==> src/rtl/vpg_pkg.sv <==
// rtl/vpg_pkg.sv - shared types, mode codes and timing table for the VPG mode sequencer
package vpg_pkg;

    localparam int unsigned TIMING_W = 12;
    localparam int unsigned MODE_W   = 4;

    // Mode codes as issued by the push-button mode selector
    localparam logic [MODE_W-1:0] MODE_640X480   = 4'd0;
    localparam logic [MODE_W-1:0] MODE_720X480   = 4'd1;
    localparam logic [MODE_W-1:0] MODE_1024X768  = 4'd2;
    localparam logic [MODE_W-1:0] MODE_1280X1024 = 4'd3;
    localparam logic [MODE_W-1:0] MODE_1920X1080 = 4'd4;
    localparam logic [MODE_W-1:0] MODE_1600X1200 = 4'd5;
    localparam logic [MODE_W-1:0] MODE_LAST      = MODE_1600X1200;

    typedef enum logic [2:0] {
        ST_IDLE      = 3'd0,
        ST_HOLD      = 3'd1,
        ST_REQ       = 3'd2,
        ST_WAIT_LOCK = 3'd3,
        ST_RUN       = 3'd4
    } state_e;

    typedef struct packed {
        logic [TIMING_W-1:0] h_total;
        logic [TIMING_W-1:0] h_sync;
        logic [TIMING_W-1:0] h_bp;
        logic [TIMING_W-1:0] h_act;
        logic [TIMING_W-1:0] v_total;
        logic [TIMING_W-1:0] v_sync;
        logic [TIMING_W-1:0] v_bp;
        logic [TIMING_W-1:0] v_act;
    } timing_t;

    function automatic logic mode_is_valid(input logic [MODE_W-1:0] code);
        return (code <= MODE_LAST);
    endfunction

    // Invalid codes fall back to the safe 640x480 mode
    function automatic logic [MODE_W-1:0] mode_clamp(input logic [MODE_W-1:0] code);
        return mode_is_valid(code) ? code : MODE_640X480;
    endfunction

    function automatic timing_t mode_timing(input logic [MODE_W-1:0] code);
        timing_t t;
        case (code)
            MODE_720X480:   t = '{12'd858,  12'd62,  12'd60,  12'd720,
                                  12'd525,  12'd6,   12'd30,  12'd480};
            MODE_1024X768:  t = '{12'd1344, 12'd136, 12'd160, 12'd1024,
                                  12'd806,  12'd6,   12'd29,  12'd768};
            MODE_1280X1024: t = '{12'd1688, 12'd112, 12'd248, 12'd1280,
                                  12'd1066, 12'd3,   12'd38,  12'd1024};
            MODE_1920X1080: t = '{12'd2200, 12'd44,  12'd148, 12'd1920,
                                  12'd1125, 12'd5,   12'd36,  12'd1080};
            MODE_1600X1200: t = '{12'd2160, 12'd192, 12'd304, 12'd1600,
                                  12'd1250, 12'd3,   12'd46,  12'd1200};
            default:        t = '{12'd800,  12'd96,  12'd48,  12'd640,
                                  12'd525,  12'd2,   12'd33,  12'd480};
        endcase
        return t;
    endfunction

endpackage

==> src/rtl/vpg_lock_filter.sv <==
// rtl/vpg_lock_filter.sv - PLL lock synchronizer with stability and timeout counters
module vpg_lock_filter #(
    parameter int unsigned LOCK_STABLE  = 1024,
    parameter int unsigned LOCK_TIMEOUT = 1048576
) (
    input  logic clk_i,
    input  logic reset_i,
    input  logic lock_async_i,
    input  logic enable_i,
    output logic stable_o,
    output logic timeout_o
);

    localparam int unsigned STAB_W = $clog2(LOCK_STABLE + 1);
    localparam int unsigned TMO_W  = $clog2(LOCK_TIMEOUT + 1);
    localparam logic [STAB_W-1:0] STAB_MAX = STAB_W'(LOCK_STABLE);
    localparam logic [TMO_W-1:0]  TMO_MAX  = TMO_W'(LOCK_TIMEOUT);

    logic              lock_meta_q;
    logic              lock_sync_q;
    logic [STAB_W-1:0] stab_cnt_q;
    logic [STAB_W-1:0] stab_cnt_d;
    logic [TMO_W-1:0]  tmo_cnt_q;
    logic [TMO_W-1:0]  tmo_cnt_d;

    // Two-flop synchronizer for the asynchronous lock indication
    always_ff @(posedge clk_i) begin
        if (reset_i) begin
            lock_meta_q <= 1'b0;
            lock_sync_q <= 1'b0;
        end else begin
            lock_meta_q <= lock_async_i;
            lock_sync_q <= lock_meta_q;
        end
    end

    // Saturating counters; both restart whenever the sequencer is not waiting for lock
    always_comb begin
        stab_cnt_d = '0;
        tmo_cnt_d  = '0;
        if (enable_i) begin
            if (lock_sync_q) begin
                stab_cnt_d = (stab_cnt_q == STAB_MAX) ? stab_cnt_q : stab_cnt_q + 1'b1;
            end
            tmo_cnt_d = (tmo_cnt_q == TMO_MAX) ? tmo_cnt_q : tmo_cnt_q + 1'b1;
        end
    end

    // Counter registers
    always_ff @(posedge clk_i) begin
        if (reset_i) begin
            stab_cnt_q <= '0;
            tmo_cnt_q  <= '0;
        end else begin
            stab_cnt_q <= stab_cnt_d;
            tmo_cnt_q  <= tmo_cnt_d;
        end
    end

    assign stable_o  = (stab_cnt_q == STAB_MAX);
    assign timeout_o = (tmo_cnt_q == TMO_MAX);

endmodule

==> src/rtl/vpg_mode_sequencer.sv <==
// rtl/vpg_mode_sequencer.sv - applies a requested video mode: hold VPG, retune PLL, wait lock, release
module vpg_mode_sequencer
    import vpg_pkg::*;
#(
    parameter int unsigned LOCK_STABLE  = 1024,
    parameter int unsigned LOCK_TIMEOUT = 1048576,
    parameter int unsigned HOLD_CYCLES  = 16
) (
    input  logic                clkin_i,
    input  logic                reset_i,
    input  logic [MODE_W-1:0]   mode_i,
    input  logic                mode_changed_i,
    output logic                pll_reconf_req_o,
    input  logic                pll_reconf_ack_i,
    output logic [2:0]          pll_sel_o,
    input  logic                pll_locked_i,
    output logic                vpg_reset_o,
    output logic [TIMING_W-1:0] h_total_o,
    output logic [TIMING_W-1:0] h_sync_o,
    output logic [TIMING_W-1:0] h_bp_o,
    output logic [TIMING_W-1:0] h_act_o,
    output logic [TIMING_W-1:0] v_total_o,
    output logic [TIMING_W-1:0] v_sync_o,
    output logic [TIMING_W-1:0] v_bp_o,
    output logic [TIMING_W-1:0] v_act_o,
    output logic [MODE_W-1:0]   active_mode_o,
    output logic                busy_o,
    output logic                err_o
);

    localparam int unsigned    HOLD_W    = $clog2(HOLD_CYCLES + 1);
    localparam logic [HOLD_W-1:0] HOLD_LAST = HOLD_W'(HOLD_CYCLES - 1);

    state_e              state_q;
    state_e              state_d;
    logic [HOLD_W-1:0]   hold_cnt_q;
    logic [MODE_W-1:0]   req_mode_q;
    logic [MODE_W-1:0]   req_mode_clamped;
    logic [MODE_W-1:0]   pend_mode_q;
    logic                pending_q;
    logic [MODE_W-1:0]   active_mode_q;
    logic [2:0]          pll_sel_q;
    timing_t             timing_q;
    logic                err_q;
    logic                first_hold;
    logic                lock_stable;
    logic                lock_timeout;
    logic                wait_done;
    logic                reseq;

    vpg_lock_filter #(
        .LOCK_STABLE  (LOCK_STABLE),
        .LOCK_TIMEOUT (LOCK_TIMEOUT)
    ) u_lock_filter (
        .clk_i        (clkin_i),
        .reset_i      (reset_i),
        .lock_async_i (pll_locked_i),
        .enable_i     (state_q == ST_WAIT_LOCK),
        .stable_o     (lock_stable),
        .timeout_o    (lock_timeout)
    );

    assign first_hold       = (state_q == ST_HOLD) && (hold_cnt_q == '0);
    assign req_mode_clamped = mode_clamp(req_mode_q);
    assign wait_done        = lock_stable || lock_timeout;
    // A request landing in the same cycle as lock completion is still honoured
    assign reseq            = pending_q || mode_changed_i;

    // State register
    always_ff @(posedge clkin_i) begin
        if (reset_i) begin
            state_q <= ST_IDLE;
        end else begin
            state_q <= state_d;
        end
    end

    // Next-state logic
    always_comb begin
        state_d = state_q;
        case (state_q)
            ST_IDLE:      if (mode_changed_i) state_d = ST_HOLD;
            ST_HOLD:      if (hold_cnt_q == HOLD_LAST) state_d = ST_REQ;
            ST_REQ:       if (pll_reconf_ack_i) state_d = ST_WAIT_LOCK;
            ST_WAIT_LOCK: if (wait_done) state_d = reseq ? ST_HOLD : ST_RUN;
            ST_RUN:       if (mode_changed_i) state_d = ST_HOLD;
            default:      state_d = ST_IDLE;
        endcase
    end

    // Output decode: the generator is released only in RUN
    always_comb begin
        vpg_reset_o      = (state_q != ST_RUN);
        busy_o           = (state_q != ST_RUN);
        pll_reconf_req_o = (state_q == ST_REQ);
    end

    // HOLD dwell counter, restarted on every entry into HOLD
    always_ff @(posedge clkin_i) begin
        if (reset_i) begin
            hold_cnt_q <= '0;
        end else if ((state_q == ST_HOLD) && (state_d == ST_HOLD)) begin
            hold_cnt_q <= hold_cnt_q + 1'b1;
        end else begin
            hold_cnt_q <= '0;
        end
    end

    // Capture the mode to apply; requests mid-sequence are parked, latest wins
    always_ff @(posedge clkin_i) begin
        if (reset_i) begin
            req_mode_q  <= MODE_640X480;
            pend_mode_q <= MODE_640X480;
            pending_q   <= 1'b0;
        end else begin
            if (mode_changed_i) begin
                if ((state_q == ST_IDLE) || (state_q == ST_RUN)) begin
                    req_mode_q <= mode_i;
                end else begin
                    pend_mode_q <= mode_i;
                    pending_q   <= 1'b1;
                end
            end
            if ((state_q == ST_WAIT_LOCK) && (state_d == ST_HOLD)) begin
                req_mode_q <= mode_changed_i ? mode_i : pend_mode_q;
                pending_q  <= 1'b0;
            end
        end
    end

    // Applied configuration and error flag; timing only changes in the first HOLD cycle
    always_ff @(posedge clkin_i) begin
        if (reset_i) begin
            active_mode_q <= MODE_640X480;
            pll_sel_q     <= 3'd0;
            timing_q      <= mode_timing(MODE_640X480);
            err_q         <= 1'b0;
        end else if (first_hold) begin
            active_mode_q <= req_mode_clamped;
            pll_sel_q     <= req_mode_clamped[2:0];
            timing_q      <= mode_timing(req_mode_clamped);
            err_q         <= !mode_is_valid(req_mode_q);
        end else if ((state_q == ST_WAIT_LOCK) && lock_timeout && !lock_stable) begin
            err_q <= 1'b1;
        end
    end

    assign pll_sel_o     = pll_sel_q;
    assign active_mode_o = active_mode_q;
    assign err_o         = err_q;
    assign h_total_o     = timing_q.h_total;
    assign h_sync_o      = timing_q.h_sync;
    assign h_bp_o        = timing_q.h_bp;
    assign h_act_o       = timing_q.h_act;
    assign v_total_o     = timing_q.v_total;
    assign v_sync_o      = timing_q.v_sync;
    assign v_bp_o        = timing_q.v_bp;
    assign v_act_o       = timing_q.v_act;

endmodule

==> config.mk <==
export PLATFORM = asap7
export DESIGN_NAME = vpg_mode_sequencer
export DESIGN_NICKNAME = d
export VERILOG_FILES = /design/src/rtl/vpg_pkg.sv /design/src/rtl/vpg_lock_filter.sv /design/src/rtl/vpg_mode_sequencer.sv
export SDC_FILE = /design/constraint.sdc
export NUM_CORES = 1
export LEC_CHECK = 0
export BUFFER_PORTS_ARGS = -buffer_cell BUFx2_ASAP7_75t_R
export CAP_MARGIN = 20
export CORE_MARGIN = 3
export CORE_UTILIZATION = 55
export CORNER = WC
export DETAILED_ROUTE_END_ITERATION = 10
export PLACE_DENSITY = 0.82
export SLEW_MARGIN = 20
export SYNTH_ARGS = -nofsm -noshare
export SYNTH_HDL_FRONTEND = slang
export SYNTH_SLANG_ARGS = --single-unit
==> constraint.sdc <==
# times in ps, capacitances in fF
create_clock -name clkin_i -period 710 [get_ports clkin_i]
set_input_delay 71 -clock clkin_i [delete_from_list [all_inputs] [get_ports clkin_i]]
set_output_delay 71 -clock clkin_i [all_outputs]
set_load 2 [all_outputs]
==> summary.txt, run 1 <==
Run status
  • Status: complete, no violations

Clocking
  • Later-pin clock latency in the skew report: just over 90 ps
  • Clk sinks: 89
  • Cts bufs inserted: 9
  • CTS tree: built
  • Clk slew on worst S/H paths: 38 ps
  • Hold-fix buffers, CTS: 0
  • Htree depth: 3
  • CTS root buf: BUFx4
  • Clock Tree Buf Depth: 2
  • # resized after CTS: 0
  • Post-CTS Setup Repair Bufs: 0

Layout
  • Area delta synth->final: 7.96%
  • Nets@finish: 569
  • Share of post-route cells with drive strength above 1: 0.297
  • Register Area: 26.0 sq um
  • FILL cells: 566
  • Antenna diode count: 0
  • Multi-input combinational cell area: ~29 sq um

Placed design
  • Dpl hpwl: 1.05 mm
  • IO buf count: 75
  • Placer congestion estimate: roughly 0.54
  • Setup WS pre-CTS: approximately 250 ps

STA
  • Fin Setup TNS: 0 ps
  • Worst Tran Pin Value: 236 ps
  • Fmax: between 2 and 2.5 GHz
  • Final setup fails: 0
  • Relative slew slack: 0.262
  • Post-route clock skew: just over 6 ps
  • Min Tclk post-route: around 470 ps
  • Pins Over Slew Limit: 0
  • Worst Setup Slack, final: between 200 and 250 ps
  • Hold Vio Cnt, Final: 0
  • RSZ-0062 raised after global routing: no
  • Crit share post-route: 0.667

Setup path
  • Slowest CP cell: OR5x1
  • CP top delay family: simple AND/OR/NAND/NOR gates
  • Worst Path Max Fanout: 12
  • Slowest stage delay, CP: 128 ps
  • CP endpoint kind: flip-flop
  • Crit-path cells: NAND2x1, OR5x1, BUFx2, OR2x2, OA21x2, NOR2x1
  • Critical path buffers and inverters: 1
  • Worst EP required: approximately 800 ps
  • Worst EP arrival: about 540 ps
  • Kind of critical path: flip-flop to flip-flop
  • Startpoint types: flip-flop

Floorplan
  • IO Count: between 100 and 150
  • Die width: ~17 um
  • FP Rows: 39
  • Initial Utilization: 0.568
  • Die height: 16.8 um
  • Core Region: ~110 sq um
  • Die area: ~280 sq um

Logic synthesis
  • Yosys warns: 1
  • Top_reg_cell synth: DFFHQNx1
  • Synth Area per Inst: around 0.12 sq um
  • Register bit total from synthesis: ~90
  • Sequential area share after synthesis: 0.404
  • Post-Syn Instances: between 500 and 600
  • Mapped Area: 64.3 sq um
  • Netlist cell types: 34
  • Ys async rst share: 0

Hold path
  • Worst min path class: input port to flip-flop

Global routing
  • GRT Util Overall: 0.0544
  • Largest net degree at the start of global routing: 35
  • GRT overflow: 0
  • Vias in the first global route: 3874
  • First-pass GRT wire length: between 2 and 2.5 mm

Detailed routing
  • WL/cell: between 2 and 2.5 um
  • First-pass detailed-route iteration total: 4
  • Antenna Violating Nets Remaining: 0
  • Iteration-0 DRC Markers: roughly 110
  • Final wirelength: ~1.3 mm
  • Vias per cell: about 6.4
  • DR vias: about 4100
  • Drt drc: 0

Job
  • Max-cap violation count: 0

Pwr
  • Worst vdd ir: around 2.2 mV
  • Leak: about 880 nW
  • Pwr dens: between 3000 and 4000 nW/um^2
synthesized netlist by cell type (6+ instances only):
| cell | n | area [sq um] |
|---|---|---|
| BUFx2 | 97 | 7.07 |
| DFFHQNx1 | 89 | 26.0 |
| INVx1 | 54 | 2.36 |
| NAND2x1 | 50 | 4.37 |
| AND3x1 | 43 | 3.76 |
| AO21x1 | 29 | 2.54 |
| OR3x1 | 22 | 1.92 |
| NOR2x1 | 19 | 1.66 |
| OA211x2 | 17 | 1.98 |
| AND2x2 | 15 | 1.31 |
| OR2x2 | 12 | 1.05 |
| AND4x1 | 10 | 1.02 |
| OA21x2 | 9 | 0.919 |
| AOI211x1 | 8 | 1.40 |
| OAI21x1 | 7 | 0.816 |
| AOI21x1 | 6 | 0.700 |
| OR4x1 | 6 | 0.612 |
| XOR2x2 | 6 | 0.962 |
registers in the layout (all words and copies together) (netlist names), 2 cells and up:
| name | flops |
|---|---|
| u_lock_filter.tmo_cnt_q | 21 |
| u_lock_filter.stab_cnt_q | 11 |
| v_act_o | 6 |
| v_total_o | 6 |
| h_bp_o | 5 |
| hold_cnt_q | 5 |
| v_bp_o | 5 |
| h_sync_o | 4 |
| h_total_o | 4 |
| pend_mode_q | 4 |
| req_mode_q | 4 |
| h_act_o | 3 |
| state_q | 3 |
| active_mode_o | 2 |
| v_sync_o | 2 |
final cells by class:
cell class	instances	share of cell area
tie cells	40	0.0252
repair buffers	80	0.0840
flip-flops and latches	89	0.374
well taps	78	0.0328
clock inverters	1	0.00105
inverters	54	0.0340
multi-input cells	286	0.415
clock buffers	15	0.0344
layer usage:
metal	global-route usage	vias to the layer above	wire length (um)
M5	0.0192	0	74
M4	0.0328	63	148
M7	0	-	0
M6	0	0	0
M2	0.112	2162	484
M1	-	1698	-
M3	0.102	205	591
through the flow:
step                      cell area, sq um  power, mW  hold slack [ps]  instances   util
after floorplan                       66.0      0.166             71.7        567      -
after global placement                66.9      0.169             74.2        626  0.591
after detailed placement              66.9      0.170             74.1        626  0.591
after CTS                             69.4      0.256             1.27        642  0.613
after global routing                  69.4      0.263             24.6        643  0.614
final                                 69.4      0.256             30.1        643  0.614
placed cells by master, fill, tap and decap left out, types with 2 or more instances in the layout:
master     n
OR2x2     12
AO21x1    29
OA211x2   17
NAND2x1   50
BUFx4      9
OR4x1      6
OR4x2      2
OA21x2     9
BUFx2     81
NOR2x1    19
NAND3x1    3
BUFx10     2
DFFHQNx1  89
OAI21x1    7
OR2x4      4
XNOR2x1    2
AND4x1    10
AND5x1     3
TIELOx1   40
BUFx24     2
OR3x1     22
AOI211x1   8
AOI21x1    6
AND2x2    15
AND3x1    43
OR5x1      4
INVx1     54
AO221x1    2
XOR2x2     6
worst reg2reg max path, stage delays in order, from the launching register on:
cell      delay, ps
DFFHQNx1        124
NAND2x1          23
OR5x1           128
BUFx2            84
OR2x2            49
OA21x2           28
NOR2x1           15
cells by family after synthesis:
family | after synthesis | synth area share
AND/OR/NAND/NOR | 197 | 0.283
buffers and inverters | 152 | 0.148
flip-flops | 89 | 0.404
AO/OA/AOI/OAI | 80 | 0.142
XOR/XNOR | 9 | 0.0229
other | 1 | 0.000680
path summary, 6_finish.rpt:
path	slack [ps]	start	to	depth (start not counted)
max	237	hold_cnt_q[0]	v_act_o[9]	6
min reg2reg	74	u_lock_filter.lock_meta_q	u_lock_filter.lock_sync_q	1
min	30	mode_i[3]	pend_mode_q[3]	2
max reg2reg	237	hold_cnt_q[0]	v_act_o[9]	6
power breakdown:
group | internal, mW | switching [mW] | total, mW | leakage, nW
Clock | 0.0527 | 0.0381 | 0.0908 | 47.0
Combinational | 0.0159 | 0.0214 | 0.0379 | 592
Sequential | 0.123 | 0.00379 | 0.127 | 241
Total | 0.191 | 0.0633 | 0.256 | 881
Note: power is estimated with default switching activity, not from simulation.
==> inputs of run 2 (changes only) <==
--- a/config.mk
+++ b/config.mk
@@ -5,13 +5,14 @@
 export SDC_FILE = /design/constraint.sdc
 export NUM_CORES = 1
 export LEC_CHECK = 0
+export ABC_AREA = 1
 export BUFFER_PORTS_ARGS = -buffer_cell BUFx2_ASAP7_75t_R
 export CAP_MARGIN = 20
 export CORE_MARGIN = 3
 export CORE_UTILIZATION = 55
 export CORNER = WC
 export DETAILED_ROUTE_END_ITERATION = 10
-export PLACE_DENSITY = 0.82
+export PLACE_DENSITY = 0.81
 export SLEW_MARGIN = 20
 export SYNTH_ARGS = -nofsm -noshare
 export SYNTH_HDL_FRONTEND = slang
==> constraint.sdc (replaced) <==
# times in ps, capacitances in fF
create_clock -name clkin_i -period 440 [get_ports clkin_i]
set_input_delay 44 -clock clkin_i [delete_from_list [all_inputs] [get_ports clkin_i]]
set_output_delay 44 -clock clkin_i [all_outputs]
set_load 2 [all_outputs]
==> summary.txt, run 2 <==
STA
  • Final setup fails: 0 (unchanged)
  • Pins Over Slew Limit: 0 (unchanged)
  • Worst Tran Pin Value: 158 ps (-78.8 ps)
  • RSZ-0062 raised after global routing: yes
  • Relative slew slack: 0.508 (+0.246)
  • Min Tclk post-route: 430 ps (-43.4 ps)
  • Worst Setup Slack, final: 9.94 ps (-227 ps)
  • Fmax: 2.33 GHz (+10%)
  • Post-route clock skew: 6.94 ps (+0.727 ps)
  • Hold Vio Cnt, Final: 0 (unchanged)
  • Fin Setup TNS: 0 ps (unchanged)
  • Hold Worst Slack: 12.8 ps (-17.3 ps)
  • Crit share post-route: 0.977 (+0.311)

Global routing
  • Vias in the first global route: 4433 (+14%)
  • First-pass GRT wire length: 2.15 mm (+6.3%)
  • Largest net degree at the start of global routing: 27 (-23%)
  • GRT overflow: 0 (unchanged)
  • GRT Util Overall: 0.0551 (+0.000759)

Clocking
  • CTS tree: built
  • Htree depth: 3 (unchanged)
  • Clock Tree Buf Depth: 2 (unchanged)
  • Clk sinks: 89 (unchanged)
  • Clk slew on worst S/H paths: 36 ps (-2 ps)
  • CTS root buf: BUFx4
  • Later-pin clock latency in the skew report: 96 ps (+3 ps)
  • Cts bufs inserted: 9 (unchanged)

Layout
  • Most frequent cells in the layout: BUFx2 (112), DFFHQNx1 (89), INVx1 (84)
  • Antenna diode count: 0 (unchanged)
  • Area delta synth->final: 10.2%
  • Layout Cells excl Fill: 765 (+19%)
  • Top Registers: u_lock_filter.tmo_cnt_q x21, u_lock_filter.stab_cnt_q x11
  • Final Util: 0.622 (+0.00831)
  • Share of post-route cells with drive strength above 1: 0.315 (+0.0174)
  • Most common cell after layout, fill and taps aside: BUFx2
  • Max reg flops: 21 (unchanged)
  • Largest Register: u_lock_filter.tmo_cnt_q
  • Nets@finish: 689 (+21%)

Setup path
  • FF-to-FF End: req_mode_q[0]
  • Crit-path cells: AND2x2, NAND3x1, NOR2x1, NAND2x2, AOI21x1, BUFx2, NAND2x1, OAI21x1, OAI21x1, AOI21x1
  • Reg2reg setup slack: 10 ps (-227 ps)
  • Worst R2R Path Depth: 10 (+4)
  • Slowest CP cell: DFFHQNx1
  • Worst EP arrival: 500 ps (-43 ps)
  • Worst Path Max Fanout: 4 (-8)
  • Kind of critical path: flip-flop to flip-flop
  • Timing endpoint of the critical path: req_mode_q[0]
  • FF-to-FF Start: u_lock_filter.tmo_cnt_q[3]
  • Crit path from: u_lock_filter.tmo_cnt_q[3]
  • Startpoint types: flip-flop
  • Slowest stage delay, CP: 112 ps (-17 ps)
  • Worst EP required: 510 ps (-269 ps)
  • CP endpoint kind: flip-flop

Detailed routing
  • M4 WL: 144 um (-2.7%)
  • DR vias: 4630 (+12%)
  • Antenna Violating Nets Remaining: 0 (unchanged)
  • Iteration-0 DRC Markers: 128 (+13%)
  • Vias per cell: 6.05 (-5.7%)
  • First-pass detailed-route iteration total: 3 (-1)
  • Final wirelength: 1.38 mm (+6.0%)
  • Wl on M2: 520 um (+7.4%)
  • WL M3: 637 um (+7.8%)
  • Drt drc: 0 (unchanged)
  • WL/cell: 1.80 um (-11%)

Logic synthesis
  • Commonest cells post-synth: DFFHQNx1 (89), INVx1 (84), BUFx2 (82)
  • Top-count cell post-synth: DFFHQNx1
  • Synth Area per Inst: 0.116 sq um (-4.8%)
  • Ys async rst share: 0 (unchanged)
  • Sequential area share after synthesis: 0.368 (-0.0353)
  • Register bit total from synthesis: 89 (unchanged)
  • Post-synth top area share: 0.368 (-0.0353)
  • Top_reg_cell synth: DFFHQNx1
  • Post-Syn Instances: 608 (+15%)
  • Netlist cell types: 35 (+2.9%)
  • Yosys warns: 1 (unchanged)
  • Mapped Area: 70.5 sq um (+9.6%)
  • Cell accounting for the most synthesized area: DFFHQNx1
  • Top cells by area, synth: DFFHQNx1 (37%), NAND2x1 (9.4%), BUFx2 (8.5%)

Hold path
  • Worst min path class: input port to flip-flop
  • Hold Crit Depth: 3 (+1)

Floorplan
  • Core Region: 125 sq um (+10%)
  • Die width: 17.3 um (+3.0%)
  • IO Count: 116 (unchanged)
  • Die height: 17.3 um (+3.0%)
  • Initial Utilization: 0.564 (-0.00422)
  • Die area: 300 sq um (+6.1%)
  • FP Rows: 41 (+5.1%)

Pwr
  • Leak: 1010 nW (+15%)
  • Worst vdd ir: 4.03 mV (+86%)
  • Pwr dens: 4870 nW/um^2 (+32%)

Placed design
  • IO buf count: 75 (unchanged)
  • Setup WS pre-CTS: 6.79 ps (-239 ps)
  • Dpl hpwl: 1.16 mm (+11%)
  • Placed Cells: 742 (+19%)
  • Placer congestion estimate: 0.546 (+1.3%)

Job
  • Max-cap violation count: 0 (unchanged)

Run status
  • Status: complete, no violations
run 2: changes by cell type after synthesis, sizes merged, moves of 12 or more:
cell | before | now
OR2 | 16 | 3
OR3 | 23 | 8
INV | 54 | 92
NOR2 | 19 | 49
OA211 | 17 | 5
AOI21 | 6 | 24
NAND2 | 50 | 84
AND2 | 16 | 35
run 2: where the power goes:
| part | switching [mW] | leakage (nW) | internal, mW |
|---|---|---|---|
| clock | 0.0587 | 32.9 | 0.0597 |
| combinational | 0.0352 | 739 | 0.0230 |
| sequential | 0.00336 | 240 | 0.197 |
| total | 0.0973 | 1010 | 0.280 |
run 2: how the worst min path moves through the flow:
stage,from,to
floorplan,pll_locked_i,u_lock_filter.lock_meta_q
global placement,u_lock_filter.lock_meta_q,u_lock_filter.lock_sync_q
global route,reset_i,pending_q
finish,reset_i,state_q[2]
CTS,reset_i,pending_q
detailed placement,u_lock_filter.lock_meta_q,u_lock_filter.lock_sync_q
run 2: cell type report:
class                   count  area, sq um
multi-input cells         335         33.2
clock inverters             1       0.0729
clock buffers              13         1.75
repair buffers            113         8.30
well taps                  82         2.39
fillers                   621         47.2
tie cells                  40         1.75
flip-flops and latches     89         26.0
inverters                  92         4.24
run 2: per-stage QoR:
step           total power [mW]  cell area, sq um
2_1_floorplan             0.262              72.2
5_1_grt                   0.390              77.7
4_1_cts                   0.380              77.4
6_report                  0.378              77.7
3_5_place_dp              0.267              75.1
3_3_place_gp              0.266              75.1
run 2: per-layer routing:
metal	global-route usage	share of wire
M3	0.109	0.46
M7	0	0
M5	0.0215	0.054
M6	0	0
M2	0.112	0.38
M4	0.0274	0.10
run 2: repair_timing:
action / 4_1_cts / 5_1_grt
gates resized for setup: 0 / 5
endpoints found under the setup margin: 0 / 14
hold endpoints to repair: 5 / 0
hold buffers: 6 / 0
setup buffers: 0 / 3
run 2: worst max-delay path, delay by kind of cell (launching register included):
family	cells	cell delay, ps
buf+inv	1	38
simple gates	5	152
compound gates	4	103
flops	1	112
run 2: kinds of logic (layout without fill, tap and decap cells):
family	count (synthesis)	after routing	share of synthesized area
other cells	1	40	0.000621
xor+xnor	1	1	0.00228
simple gates	235	235	0.320
compound gates	99	99	0.148
flops	89	89	0.368
buf+inv	183	219	0.161
==> inputs of run 3 (changes only) <==
--- a/config.mk
+++ b/config.mk
@@ -9,10 +9,10 @@
 export BUFFER_PORTS_ARGS = -buffer_cell BUFx2_ASAP7_75t_R
 export CAP_MARGIN = 20
 export CORE_MARGIN = 3
-export CORE_UTILIZATION = 55
+export CORE_UTILIZATION = 56
 export CORNER = WC
 export DETAILED_ROUTE_END_ITERATION = 10
-export PLACE_DENSITY = 0.81
+export PLACE_DENSITY = 0.82
 export SLEW_MARGIN = 20
 export SYNTH_ARGS = -nofsm -noshare
 export SYNTH_HDL_FRONTEND = slang
==> summary.txt, run 3 (synthesis gave the netlist of run 2 again) <==
Run status
  • Status: complete, no violations

Detailed routing
  • Antenna Violating Nets Remaining: 0 (unchanged)
  • M4 WL: 167 um (+16%)
  • Drt drc: 0 (unchanged)
  • Vias per cell: 6.04 (-0.24%)
  • Top routing layer in use: M5
  • WL M3: 624 um (-2.0%)
  • Iteration-0 DRC Markers: 39 (-70%)
  • Wl on M2: 526 um (+1.2%)
  • DR vias: 4631 (+0.022%)
  • First-pass detailed-route iteration total: 3 (unchanged)
  • WL/cell: 1.80 um (+0.25%)
  • Final wirelength: 1.38 mm (+0.51%)

Pwr
  • Worst vdd ir: 3.56 mV (-12%)
  • Pwr Total: 0.373 mW (-1.4%)
  • Leak: 1020 nW (+0.43%)
  • Pwr dens: 4780 nW/um^2 (-1.7%)

STA
  • RSZ-0062 raised after global routing: no
  • Fmax: 2.38 GHz (+2.2%)
  • Crit share post-route: 0.957 (-0.0206)
  • Final setup fails: 0 (unchanged)
  • Post-route clock skew: 6.37 ps (-0.563 ps)
  • Hold Vio Cnt, Final: 0 (unchanged)
  • Relative slew slack: 0.504 (-0.00382)
  • Fin Setup TNS: 0 ps (unchanged)
  • Min Tclk post-route: 421 ps (-9.06 ps)
  • Pins Over Slew Limit: 0 (unchanged)
  • Worst Tran Pin Value: 159 ps (+1.22 ps)
  • Hold Worst Slack: 15.8 ps (+3.02 ps)

Layout
  • Nets@finish: 691 (+0.29%)
  • Most common cell after layout, fill and taps aside: BUFx2
  • Area delta synth->final: 10.6%
  • Share of post-route cells with drive strength above 1: 0.323 (+0.00836)
  • Final Util: 0.646 (+0.0236)
  • Antenna diode count: 0 (unchanged)
  • FILL cells: 602 (-3.1%)
  • Most frequent cells in the layout: BUFx2 (112), DFFHQNx1 (89), INVx1 (84)
  • Layout Cells excl Fill: 767 (+0.26%)
  • Max reg flops: 21 (unchanged)
  • Largest Register: u_lock_filter.tmo_cnt_q
  • Top Registers: u_lock_filter.tmo_cnt_q x21, u_lock_filter.stab_cnt_q x11

Job
  • Max-cap violation count: 0 (unchanged)

Clocking
  • Clk sinks: 89 (unchanged)
  • Clock Tree Buf Depth: 2 (unchanged)
  • Cts bufs inserted: 9 (unchanged)
  • Clk slew on worst S/H paths: 39 ps (+3 ps)
  • Htree depth: 3 (unchanged)
  • Later-pin clock latency in the skew report: 94 ps (-2 ps)
  • CTS tree: built
  • CTS root buf: BUFx4

Setup path
  • Critical path buffers and inverters: 1 (unchanged)
  • Worst Path Max Fanout: 4 (unchanged)
  • Slowest CP cell: DFFHQNx1
  • Worst EP arrival: 491 ps (-9 ps)
  • Crit-path cells: NOR3x2, NAND3x1, OAI21x1, AOI21x1, BUFx2, NAND2x1, OAI21x1, OAI21x1, AOI21x1
  • CP top delay family: compound AO/OA/AOI/OAI gates
  • Worst EP required: 510 ps (about the same)
  • Startpoint types: flip-flop
  • Slowest stage delay, CP: 113 ps (about the same)
  • Kind of critical path: flip-flop to flip-flop
  • CP endpoint kind: flip-flop
  • Most common cell on crit path: OAI21x1

Floorplan
  • Die width: 17.2 um (-0.59%)
  • IO Count: 116 (unchanged)
  • FP Rows: 40 (-2.4%)
  • Core Region: 121 sq um (-3.4%)
  • Die area: 296 sq um (-1.2%)
  • Initial Utilization: 0.584 (+0.0197)
  • Die height: 17.2 um (-0.59%)

Placed design
  • Dpl hpwl: 1.13 mm (-2.6%)
  • IO buf count: 75 (unchanged)
  • Placed Cells: 740 (-0.27%)
  • Placer congestion estimate: 0.552 (+0.93%)

Hold path
  • Worst min path class: input port to flip-flop

Global routing
  • Largest net degree at the start of global routing: 22 (-19%)
  • First-pass GRT wire length: 2.17 mm (+0.60%)
  • GRT overflow: 0 (unchanged)
  • GRT Util Overall: 0.0558 (+0.000708)
  • Vias in the first global route: 4298 (-3.0%)
==> run 3: path summary, 6_finish.rpt <==
kind	start	end	slack, ps	cells past startpoint
setup / recovery	hold_cnt_q[2]	req_mode_q[2]	19	9
hold / removal	reset_i	pending_q	16	3
setup reg to reg	hold_cnt_q[2]	req_mode_q[2]	19	9
hold reg to reg	u_lock_filter.lock_meta_q	u_lock_filter.lock_sync_q	73	1
==> run 3: area by class of cell <==
type | count | area [sq um] | share of cell area
repair buffers | 115 | 8.47 | 0.109
multi-input cells | 335 | 33.5 | 0.429
well taps | 80 | 2.33 | 0.0299
clock inverters | 1 | 0.0729 | 0.000935
flip-flops and latches | 89 | 26.0 | 0.333
tie cells | 40 | 1.75 | 0.0225
inverters | 92 | 4.23 | 0.0543
clock buffers | 15 | 1.66 | 0.0213
==> run 3: where the power goes <==
| part | internal (mW) | switching (mW) |
|---|---|---|
| registers | 0.197 | 0.00345 |
| logic | 0.0231 | 0.0352 |
| clock network | 0.0528 | 0.0601 |
| total | 0.273 | 0.0988 |
==> run 3: per-stage QoR <==
| stage | instance area [sq um] | setup WS, ps |
|---|---|---|
| 2_1_floorplan | 72.2 | 27.5 |
| 3_3_place_gp | 75.1 | 11.6 |
| 3_5_place_dp | 75.1 | 6.64 |
| 4_1_cts | 77.1 | 2.39 |
| 5_1_grt | 77.9 | 1.18 |
| 6_report | 77.9 | 19.0 |
==> run 3: timing repair <==
item | in CTS | in global routing
setup buffers | 0 | 5
endpoints found under the setup margin | 0 | 14
resized for setup | 0 | 8
hold buffers | 4 | 2
hold endpoints to repair | 4 | 2
==> run 3: worst min-delay path, stage by stage <==
cell,delay (ps)
BUFx2,21
INVx1,33
AND3x1,36
==> run 3: routing by layer <==
| metal | vias to the layer above | GRT usage |
|---|---|---|
| M7 | - | 0 |
| M6 | 0 | 0 |
| M5 | 0 | 0.0214 |
| M4 | 71 | 0.0297 |
| M3 | 226 | 0.105 |
| M2 | 2405 | 0.117 |
| M1 | 1929 | - |
